==> config.mk <==
export PLATFORM = asap7
export DESIGN_NAME = imem_loader
export DESIGN_NICKNAME = d
export VERILOG_FILES = /design/src/rtl/imem_loader_pkg.sv /design/src/rtl/imem_loader_byte_assembler.sv /design/src/rtl/imem_loader.sv
export SDC_FILE = /design/constraint.sdc
export NUM_CORES = 1
export LEC_CHECK = 0
export BUFFER_PORTS_ARGS = -buffer_cell BUFx3_ASAP7_75t_R
export CORE_UTILIZATION = 55
export CORNER = TC
export DETAILED_ROUTE_END_ITERATION = 10
export PLACE_DENSITY = 0.84
export SYNTH_ARGS = -nofsm -noshare
export SYNTH_HDL_FRONTEND = slang
export SYNTH_HIERARCHICAL = 1
export SYNTH_MINIMUM_KEEP_SIZE = 0
export SYNTH_SLANG_ARGS = --single-unit
==> constraint.sdc <==
# times in ps, capacitances in fF
create_clock -name clk -period 540 [get_ports clk]
set_input_delay 108 -clock clk [delete_from_list [all_inputs] [get_ports clk]]
set_output_delay 108 -clock clk [all_outputs]
set_load 0.5 [all_outputs]
==> src/rtl/imem_loader_pkg.sv <==
// Shared definitions for the instruction-memory loader: FSM encoding and frame geometry.
package imem_loader_pkg;

  typedef enum logic [2:0] {
    ST_IDLE,
    ST_LEN_HI,
    ST_LEN_LO,
    ST_DATA,
    ST_CSUM,
    ST_DONE,
    ST_ERR
  } state_t;

  localparam int BYTES_PER_WORD = 4;
  localparam int HDR_BYTES      = 2;

endpackage

==> src/rtl/imem_loader_byte_assembler.sv <==
// Packs accepted stream bytes big-endian into 32-bit words; word is valid with the 4th byte.
module byte_assembler
  import imem_loader_pkg::*;
(
  input  logic        i_clk,
  input  logic        i_rst,
  input  logic        i_clr,
  input  logic        i_byte_en,
  input  logic [7:0]  i_byte,
  output logic [31:0] o_word,
  output logic        o_word_valid
);

  logic [1:0]  r_cnt;
  logic [23:0] r_shift;

  // The 4th byte is forwarded combinationally so the loader can register the word in one step.
  assign o_word_valid = i_byte_en && (r_cnt == 2'(BYTES_PER_WORD - 1));
  assign o_word       = {r_shift, i_byte};

  always_ff @(posedge i_clk) begin
    if (i_rst || i_clr) begin
      r_cnt <= '0;
    end else if (i_byte_en) begin
      r_cnt <= r_cnt + 2'd1;
    end
  end

  always_ff @(posedge i_clk) begin
    if (i_byte_en) begin
      r_shift <= {r_shift[15:0], i_byte};
    end
  end

endmodule

==> src/rtl/imem_loader.sv <==
// Fills IMEM from a length-prefixed, XOR-checksummed byte stream and holds the core until verified.
module imem_loader
  import imem_loader_pkg::*;
#(
  parameter int ADDR_W = 8,
  parameter int DATA_W = 32
) (
  input  logic              clk,
  input  logic              rst,
  input  logic              start,
  input  logic [7:0]        in_data,
  input  logic              in_valid,
  output logic              in_ready,
  output logic              im_we,
  output logic [ADDR_W-1:0] im_addr,
  output logic [DATA_W-1:0] im_wdata,
  output logic              cpu_hold,
  output logic              done,
  output logic              error,
  output logic [ADDR_W:0]   words_written
);

  localparam int unsigned MAX_WORDS = 1 << ADDR_W;

  state_t            r_state;
  state_t            w_next;
  logic              w_accept;
  logic              w_start_load;
  logic              w_byte_en;
  logic [15:0]       w_len;
  logic              w_last_word;
  logic [31:0]       w_word;
  logic              w_word_valid;

  logic [15:0]       r_len;
  logic [7:0]        r_csum;
  logic [ADDR_W:0]   r_words;
  logic              r_done;
  logic              r_error;
  logic              r_hold;
  logic              r_vld_p1;
  logic [ADDR_W-1:0] r_addr_p1;
  logic [DATA_W-1:0] r_wdata_p1;

  assign in_ready = (r_state == ST_LEN_HI) || (r_state == ST_LEN_LO) ||
                    (r_state == ST_DATA)   || (r_state == ST_CSUM);
  assign w_accept    = in_valid && in_ready;
  assign w_byte_en   = w_accept && (r_state == ST_DATA);
  assign w_len       = {r_len[7:0], in_data};
  // r_words still holds the index of the word completing this cycle.
  assign w_last_word = (17'(r_words) + 17'd1) == {1'b0, r_len};

  byte_assembler u_asm (
    .i_clk        (clk),
    .i_rst        (rst),
    .i_clr        (w_start_load),
    .i_byte_en    (w_byte_en),
    .i_byte       (in_data),
    .o_word       (w_word),
    .o_word_valid (w_word_valid)
  );

  always_ff @(posedge clk) begin
    if (rst) begin
      r_state <= ST_IDLE;
    end else begin
      r_state <= w_next;
    end
  end

  always_comb begin
    w_next       = r_state;
    w_start_load = 1'b0;
    case (r_state)
      ST_IDLE, ST_DONE, ST_ERR: begin
        if (start) begin
          w_next       = ST_LEN_HI;
          w_start_load = 1'b1;
        end
      end
      ST_LEN_HI: if (w_accept) w_next = ST_LEN_LO;
      ST_LEN_LO: begin
        if (w_accept) begin
          if (32'(w_len) > MAX_WORDS) w_next = ST_ERR;
          else if (w_len == 16'd0)    w_next = ST_CSUM;
          else                        w_next = ST_DATA;
        end
      end
      ST_DATA:   if (w_word_valid && w_last_word) w_next = ST_CSUM;
      ST_CSUM:   if (w_accept) w_next = (in_data == r_csum) ? ST_DONE : ST_ERR;
      default:   w_next = ST_IDLE;
    endcase
  end

  // Stage p1: word commit, status flags and counters registered on the accepting edge
  always_ff @(posedge clk) begin
    if (rst) begin
      r_len      <= '0;
      r_csum     <= '0;
      r_words    <= '0;
      r_done     <= 1'b0;
      r_error    <= 1'b0;
      r_hold     <= 1'b1;
      r_vld_p1   <= 1'b0;
      r_addr_p1  <= '0;
      r_wdata_p1 <= '0;
    end else begin
      r_vld_p1 <= w_word_valid;
      r_done   <= (w_next == ST_DONE);
      r_error  <= (w_next == ST_ERR);
      r_hold   <= (w_next != ST_DONE);
      if (w_accept && ((r_state == ST_LEN_HI) || (r_state == ST_LEN_LO))) begin
        r_len <= w_len;
      end
      if (w_start_load) begin
        r_words   <= '0;
        r_addr_p1 <= '0;
        r_csum    <= '0;
      end else begin
        if (w_byte_en) begin
          r_csum <= r_csum ^ in_data;
        end
        if (w_word_valid) begin
          r_addr_p1  <= r_words[ADDR_W-1:0];
          r_wdata_p1 <= DATA_W'(w_word);
          r_words    <= r_words + 1'b1;
        end
      end
    end
  end

  assign im_we         = r_vld_p1;
  assign im_addr       = r_addr_p1;
  assign im_wdata      = r_wdata_p1;
  assign words_written = r_words;
  assign done          = r_done;
  assign error         = r_error;
  assign cpu_hold      = r_hold;

endmodule
==> results of run 1 <==
flip-flops by register name, summed over array words and instances (netlist names):
signal / count
words_written: 9
u_asm/r_cnt: 2
im_we: 1
cpu_hold: 1
done: 1
r_csum: 8
r_len: 16
r_state: 3
error: 1
im_addr: 8
im_wdata: 32
u_asm/r_shift: 24
path summary, 6_finish.rpt:
path	from	end
min reg2reg	u_asm/r_shift[14]$_DFFE_PP_	u_asm/r_shift[22]$_DFFE_PP_
min	rst	r_state[1]$_SDFF_PP0_
max reg2reg	r_state[1]$_SDFF_PP0_	cpu_hold$_SDFF_PP1_
max	r_state[1]$_SDFF_PP0_	cpu_hold$_SDFF_PP1_
placed cells by master (no fill, tap or decap), types with 9 or more instances in the layout:
master / count
INVx1_ASAP7_75t_R: 97
BUFx4_ASAP7_75t_R: 9
AND3x1_ASAP7_75t_R: 22
NOR2x1_ASAP7_75t_R: 12
OA211x2_ASAP7_75t_R: 58
BUFx3_ASAP7_75t_R: 67
DFFHQNx1_ASAP7_75t_R: 106
OR4x1_ASAP7_75t_R: 10
AO21x1_ASAP7_75t_R: 19
OA21x2_ASAP7_75t_R: 30
XNOR2x2_ASAP7_75t_R: 16
NAND2x1_ASAP7_75t_R: 78
AND2x2_ASAP7_75t_R: 9
AOI21x1_ASAP7_75t_R: 13
OR3x1_ASAP7_75t_R: 9
OR2x2_ASAP7_75t_R: 11
report_power, final:
group | internal, mW | switching [mW]
sequential | 0.292 | 0.0269
combinational | 0.0580 | 0.0509
clock | 0.0752 | 0.0821
total | 0.425 | 0.160
cell type report:
cell class | count | area (sq um) | area share [%]
Clock buffer | 12 | 1.91 | 2.44
Clock inverter | 4 | 0.627 | 0.800
Timing Repair Buffer | 68 | 6.01 | 7.67
Multi-Input combinational cell | 310 | 32.2 | 41.1
Inverter | 98 | 4.30 | 5.49
Tap cell | 82 | 2.39 | 3.05
Sequential cell | 106 | 30.9 | 39.4
routing by layer:
| layer | share of wire [%] | GRT usage [%] |
|---|---|---|
| M2 | 41 | 18.8 |
| M3 | 48 | 16.1 |
| M4 | 7.7 | 1.89 |
| M5 | 3.0 | 2.91 |
| M6 | 0 | 0 |
| M7 | 0 | 0 |
critical path: cells and delay by family (launching register included):
family                 cells  cell delay (ps)
and+or+nand+nor            8              302
buffers and inverters      2               50
AOI/OAI and AO/OA          1               31
DFF                        1               83
per-stage QoR:
stage               instances  worst slack [ps]
floorplan                 555              41.1
global placement          664              90.0
detailed placement        664              77.1
CTS                       680              78.3
global route              680              61.2
finish                    680              73.6
logic make-up (layout without fill, tap and decap cells):
| logic type | count (synthesis) | in the layout | synth area share, % |
|---|---|---|---|
| simple gates | 161 | 161 | 20.6 |
| buf+inv | 139 | 182 | 11.3 |
| compound gates | 124 | 124 | 19.0 |
| flops | 106 | 106 | 43.4 |
| xor+xnor | 24 | 24 | 5.43 |
| fa+ha+maj | 1 | 1 | 0.184 |
==> summary by stage, run 1 <==
Cells and area
The net count of the finished layout is 605. Cells with a size suffix above 1 make up 37.0% of the layout. Summing all non-filler instances in the final layout gives an area of 78.4 sq um. The area added between synthesis and finish is 10.1%.

Counting the fill cells in the layout gives 655. Cells fill 62.4% of the core in the end. 0 antenna diodes ended up in the layout.

Placement
The post-detailed-placement half-perimeter wirelength is 832 um. The global placer's final weighted congestion is 0.556. The number of I/O port buffers is 65.

The cell area after placement is 75.8 sq um.

CTS
In this run the post-CTS setup repair buffer count came out at 0. The cts-stage hold buffer count is 0. Clock-pin slew was measured on the worst setup and hold paths at 30 ps. CTS placed an instance of BUFx4_ASAP7_75t_R at the clock tree root. The total of cells resized after clock tree synthesis is 0.

The H-tree was split into 3 levels. The total number of clock tree sinks is 106. The number of buffers created by CTS is 9. The maximum count of clock buffers along a single path is 2.

The worst-skew pair later-pin latency is 67 ps. TritonCTS built the clock tree.

Synthesis
Sequential cells were found to cover 43.4% of the synthesized design area. The cell with the most instances after synthesis is DFFHQNx1_ASAP7_75t_R. The cell count after synthesis is 555. In the post-synthesis netlist, the biggest area contributors are DFFHQNx1_ASAP7_75t_R 43%, NAND2x1_ASAP7_75t_R 9.6%, OA211x2_ASAP7_75t_R 9.5%, INVx1_ASAP7_75t_R 6.0%, OA21x2_ASAP7_75t_R 4.3%. The area of the mapped netlist is 71.2 sq um. The largest total area in the synthesized netlist belongs to DFFHQNx1_ASAP7_75t_R. The average instance in the mapped netlist occupies 0.128 sq um. After synthesis the netlist holds a flip-flop and latch count of 106. The fraction of registers with async set/reset is 0%. When the netlist entered floorplanning its net count stood at 567. The dominant synthesized flop cell is DFFHQNx1_ASAP7_75t_R. The netlist uses 30 different library cells. The share of synthesized area in the top cell type comes to 43.4%. During synthesis, Yosys emitted a total of 33 warnings. In the synthesized netlist, the cells that appear most often are 106 x DFFHQNx1_ASAP7_75t_R, 97 x INVx1_ASAP7_75t_R, 78 x NAND2x1_ASAP7_75t_R, 58 x OA211x2_ASAP7_75t_R, 30 x OA21x2_ASAP7_75t_R.

Setup path
The worst setup path is captured at a register. At the worst endpoint, the arrival time is 534 ps. The setup path with the least slack is of type register to register. The slowest stage cell on the critical path is DFFHQNx1_ASAP7_75t_R.

Walking the worst path, the cells encountered are INVx1, AND3x1, AND2x2, AND3x1, AND4x1, AND4x1, INVx1, OR4x1, OR5x1, AO21x2, OR2x2. The logic depth of the worst register-to-register path is 11. Setup slack on the worst reg-to-reg path comes out at 74 ps. The maximum cell stage delay along the critical path is 83 ps.

In this run the worst path has a maximum fanout of 9. STA puts the critical path data required time at 607 ps. The worst setup path is launched from a register.

Drt
The remaining antenna violation count is 0. The length of routed M3 wiring is 561 um. The sum of routed wire segments on M2 is 477 um. The DRC marker count from the first detailed-route iteration is 88. The routed design uses 90 um of M4 wire. The first detailed-routing pass took 4 iterations. The total vias in the final route is 4,563. The average routed wire per standard cell is 1.71 um. The average vias per placed instance is 6.71. The routed design has 1160 um of wire. After detailed routing, the number of remaining DRC violations is 0.

STA
Clock skew on the completed layout was measured at 5.32 ps. The final critical-path share of the clock period is 86.4%. The tightest hold path in the finished design has a slack of 54.2 ps. For this run, the top clock speed supported by timing is 2.14 GHz. Measured against its own limit, the worst slew margin works out to 15.4%. The final number of hold-violating endpoints is 0. The transition time of the tightest slew-check pin is 271 ps. Setup repair after global routing left no endpoint under its margin. Setup violations remaining at the end of the flow were counted as 0. The worst path needs 466 ps of the cycle, external delays included. Setup total negative slack on the finished layout was measured at 0 ps. The total count of max-transition violations in the final report is 0.

Die
The die is 13.4 um tall. In this run the count of I/O pins placed on the die edge is 66. The die is 13.4 um wide. Once the floorplan was initialized, standard cells occupied 56.7% of the core. Row generation in the floorplan step produced 41 rows. The area of the die is 179 sq um. The core outline area is 126 sq um.

Run status
The flow ran to the end, and the final reports show no timing, DRC or antenna violations.

Global routing
The first global-routing pass estimated 1930 um of wire. Summed over all layers, the global routing overflow is 0. Global routing used 8.11% of the available tracks.

The number of global-route vias before repair is 4,309. The maximum number of pins on one net before global-route repair is 67.

Power
In this run the static leakage power is 77.3 nW. Total power for the finished layout comes to 0.585 mW. For this design the ratio of total power to cell area is 7470 nW/um^2.

The worst supply voltage drop on vdd is 3.39 mV.

Hold path
The worst hold path was traced through 2 stages. The path class of the lowest-slack min-delay path is primary input to register.

Flow run
The count of max-cap constraint violations is 0.
(Power assumes the default switching activity.)
==> run 2: changes to the inputs <==
CORE_ASPECT_RATIO = 0.9   (was default)
==> run 2 against run 1 <==
Cell area shrank 1.2%. Critical path depth shrank 1. Cell count shrank 0.59%. Sequential cell count is the same. Wire length is the same. Via count is essentially flat. Sequential power is essentially flat. Highest routed layer unchanged. Power shrank 5.8%. Die area is essentially flat. Critical endpoint is now im_wdata[5]$_SDFFE_PP0P_. Sequential share of layout area grew 0.46 points. Global-route usage is essentially flat. Clock skew shrank 0.052 ps.
==> summary by stage, run 2 (same netlist as run 1, synthesis figures left out) <==
STA
The clock period minus final worst setup slack came to 439 ps (-27.5 ps). The total count of max-transition violations in the final report was 0 (unchanged). Setup repair after global routing left no endpoint under its margin. The count of final setup violators is 0 (unchanged). The upper clock frequency limit is 2.28 GHz (+6.3%).

The worst-case clock skew came to 5.27 ps (-0.0515 ps). The post-route worst setup slack is 101 ps (+27.5 ps). The aggregate negative setup slack is 0 ps (unchanged). The max-slew headroom at the worst pin is 18.4% (+3.0 points). The transition time of the tightest slew-check pin is 261 ps (-9.68 ps). The final critical-path share of the clock period was 81.3% (-5.1 points). The final number of hold-violating endpoints is 0 (unchanged).

Setup path
The logic depth of the worst register-to-register path is 10 (-1). The startpoint type of the worst setup path is a register. The endpoint of the most critical register-to-register path is im_wdata[5]$_SDFFE_PP0P_. The required time of the critical path is 595 ps (-12 ps). The worst setup path is of the register to register kind. The nature of the critical path endpoint is a register.

The worst reg-to-reg setup slack is 101 ps (+28 ps). The critical register-to-register path startpoint is r_state[1]$_SDFF_PP0_. The biggest fanout along the worst timing path came to 38 (+29).

The critical path arrival is 494 ps (-40 ps).

CTS
The CTS clock-pin slew for the worst setup and hold paths is 30 ps (about the same). The number of buffers created by CTS was 9 (unchanged). The worst-skew pair later-pin latency is 68 ps (about the same). The post-CTS setup buffer count is 0 (unchanged). The H-tree depth reported by CTS is 3 (unchanged). The cts-stage hold buffer count is 0 (unchanged). The maximum count of clock buffers along a single path is 2 (unchanged).

The clock root buffer master is BUFx4_ASAP7_75t_R. TritonCTS built the clock tree. The total of cells resized after clock tree synthesis is 0 (unchanged). The total number of clock tree sinks came to 106 (unchanged).

Cells and area
The flip-flop count of the largest register after layout is 32 (unchanged). The commonest non-fill, non-tap cell in the layout is DFFHQNx1_ASAP7_75t_R. The net count of the finished layout was 606 (+0.17%). Leaving out fill and tap cells, the most frequent cells in the layout are 106 x DFFHQNx1_ASAP7_75t_R, 97 x INVx1_ASAP7_75t_R, 78 x NAND2x1_ASAP7_75t_R, 68 x BUFx3_ASAP7_75t_R, 58 x OA211x2_ASAP7_75t_R. The number of inserted diodes is 0 (unchanged). The share of layout cells above drive strength 1 was 37.0% (unchanged). The area added between synthesis and finish is 8.81%.

The final non-filler cell total is 676 (-0.59%).

Run status
The flow ran to the end, and the final reports show no timing, DRC or antenna violations.

Global routing
The wire length of the first global-routing pass was 1900 um (-1.3%). The number of global-route vias before repair is 4,215 (-2.2%). The global-route congestion overflow total is 0 (unchanged). The maximum number of pins on one net before global-route repair came to 67 (unchanged). The total global-route track usage came to 8.15% (+0.039 points).

Placement
The post-detailed-placement half-perimeter wirelength came to 849 um (+2.1%). The minimum setup slack after placement is 105 ps (+28.1 ps). The count of placed standard cells including taps was 661 (-0.45%). The number of I/O port buffers is 65 (unchanged). The global placer's final weighted congestion came to 0.547 (-1.5%).

Power
The relative contribution of sequential cells to total power was 57.7% (+3.2 points). The combinational group share of total power is 19.7% (+1.1 points). The total power after layout is 0.551 mW (-5.8%).

The cell-internal power is 0.396 mW (-6.8%). The static power due to leakage came to 76.4 nW (-1.2%). The worst supply voltage drop on vdd came to 2.50 mV (-26%). The share of total power in the clock network is 22.6% (-4.3 points). The switching portion of total power is 28.1% (+0.78 points). The power per cell area is 7120 nW/um^2 (-4.7%). The switching power of the nets is 0.155 mW (-3.1%).

Flow run
The count of max-cap constraint violations is 0 (unchanged).

Drt
The average vias per placed instance was 6.75 (+0.61%). The routed wire length is 1160 um (unchanged). The DRC violation count after routing was 0 (unchanged).

The DRC marker count from the first detailed-route iteration came to 135 (+53%). The number of detailed-routing iterations run before antenna repair is 2 (-2). The average routed wire per standard cell is 1.72 um (+0.59%). The total vias in the final route was 4,564 (+0.022%).

The remaining antenna violation count was 0 (unchanged).

Die
The core outline area is 126 sq um (+0.10%). The width of the die is 14.0 um (+4.6%). The starting utilization of the core area came to 56.6% (-0.059 points). The number of standard-cell rows in the floorplan is 39 (-4.9%). The area of the die is 179 sq um (about the same). The overall die height was 12.8 um (-4.4%).

The I/O pin total is 66 (unchanged).

Hold path
The capture endpoint of the worst hold path is r_state[0]$_SDFF_PP0_. The worst hold path depth is 2 (unchanged). The start point of the worst hold path is rst. The path class of the lowest-slack min-delay path is primary input to register.
-- run 2: metal layers --
layer | wire [um] | track usage (%)
M7 | 0 | 0
M6 | 0 | 0
M5 | 34 | 2.89
M4 | 113 | 2.78
M3 | 550 | 15.5
M2 | 466 | 19.0
-- run 2: area by class of cell --
class	instances	area, sq um
clock inverter	4	0.423
fill	645	48.2
inverter	98	4.30
clock buffer	11	1.24
tap	78	2.27
sequential	106	30.9
timing repair buffer	69	6.09
multi-input combinational	310	32.2
-- run 2: per-stage QoR --
step | hold slack [ps] | cell area, sq um | utilization, %
after floorplan | 61.9 | 71.2 | -
after global placement | 63.3 | 75.8 | 60.3
after detailed placement | 64.2 | 75.8 | 60.3
after CTS | 51.2 | 77.4 | 61.6
after global routing | 49.4 | 77.4 | 61.6
final | 52.7 | 77.4 | 61.6
-- run 2: power groups by stage --
stage | registers (mW) | logic, mW | clock network, mW
after floorplan | 0.325 | 0.0998 | 0
after global placement | 0.329 | 0.106 | 0
after detailed placement | 0.330 | 0.108 | 0
after CTS | 0.319 | 0.109 | 0.126
after global routing | 0.321 | 0.115 | 0.133
final | 0.318 | 0.109 | 0.124
-- run 2: worst max path at each step --
stage / from / endpoint / slack [ps] / cells after the start
detailed placement: r_state[0]$_SDFF_PP0_ / im_wdata[5]$_SDFFE_PP0P_ / 105 / 10
finish: r_state[1]$_SDFF_PP0_ / im_wdata[5]$_SDFFE_PP0P_ / 101 / 10
CTS: r_state[0]$_SDFF_PP0_ / im_wdata[5]$_SDFFE_PP0P_ / 105 / 10
floorplan: r_state[0]$_SDFF_PP0_ / done$_SDFF_PP0_ / 41 / 15
global placement: r_state[1]$_SDFF_PP0_ / im_wdata[3]$_SDFFE_PP0P_ / 116 / 10
global route: r_state[0]$_SDFF_PP0_ / im_wdata[0]$_SDFFE_PP0P_ / 87 / 10
-- run 2: worst max-delay path: stages (launching register included) --
cell and delay, ps:
DFFHQNx1_ASAP7_75t_R 82, INVx1_ASAP7_75t_R 41, AND3x1_ASAP7_75t_R 36, AND2x2_ASAP7_75t_R 24, AND3x1_ASAP7_75t_R 27, BUFx3_ASAP7_75t_R 28, INVx1_ASAP7_75t_R 14, OR2x2_ASAP7_75t_R 58
BUFx6f_ASAP7_75t_R 54, NAND2x1_ASAP7_75t_R 19, OA211x2_ASAP7_75t_R 29
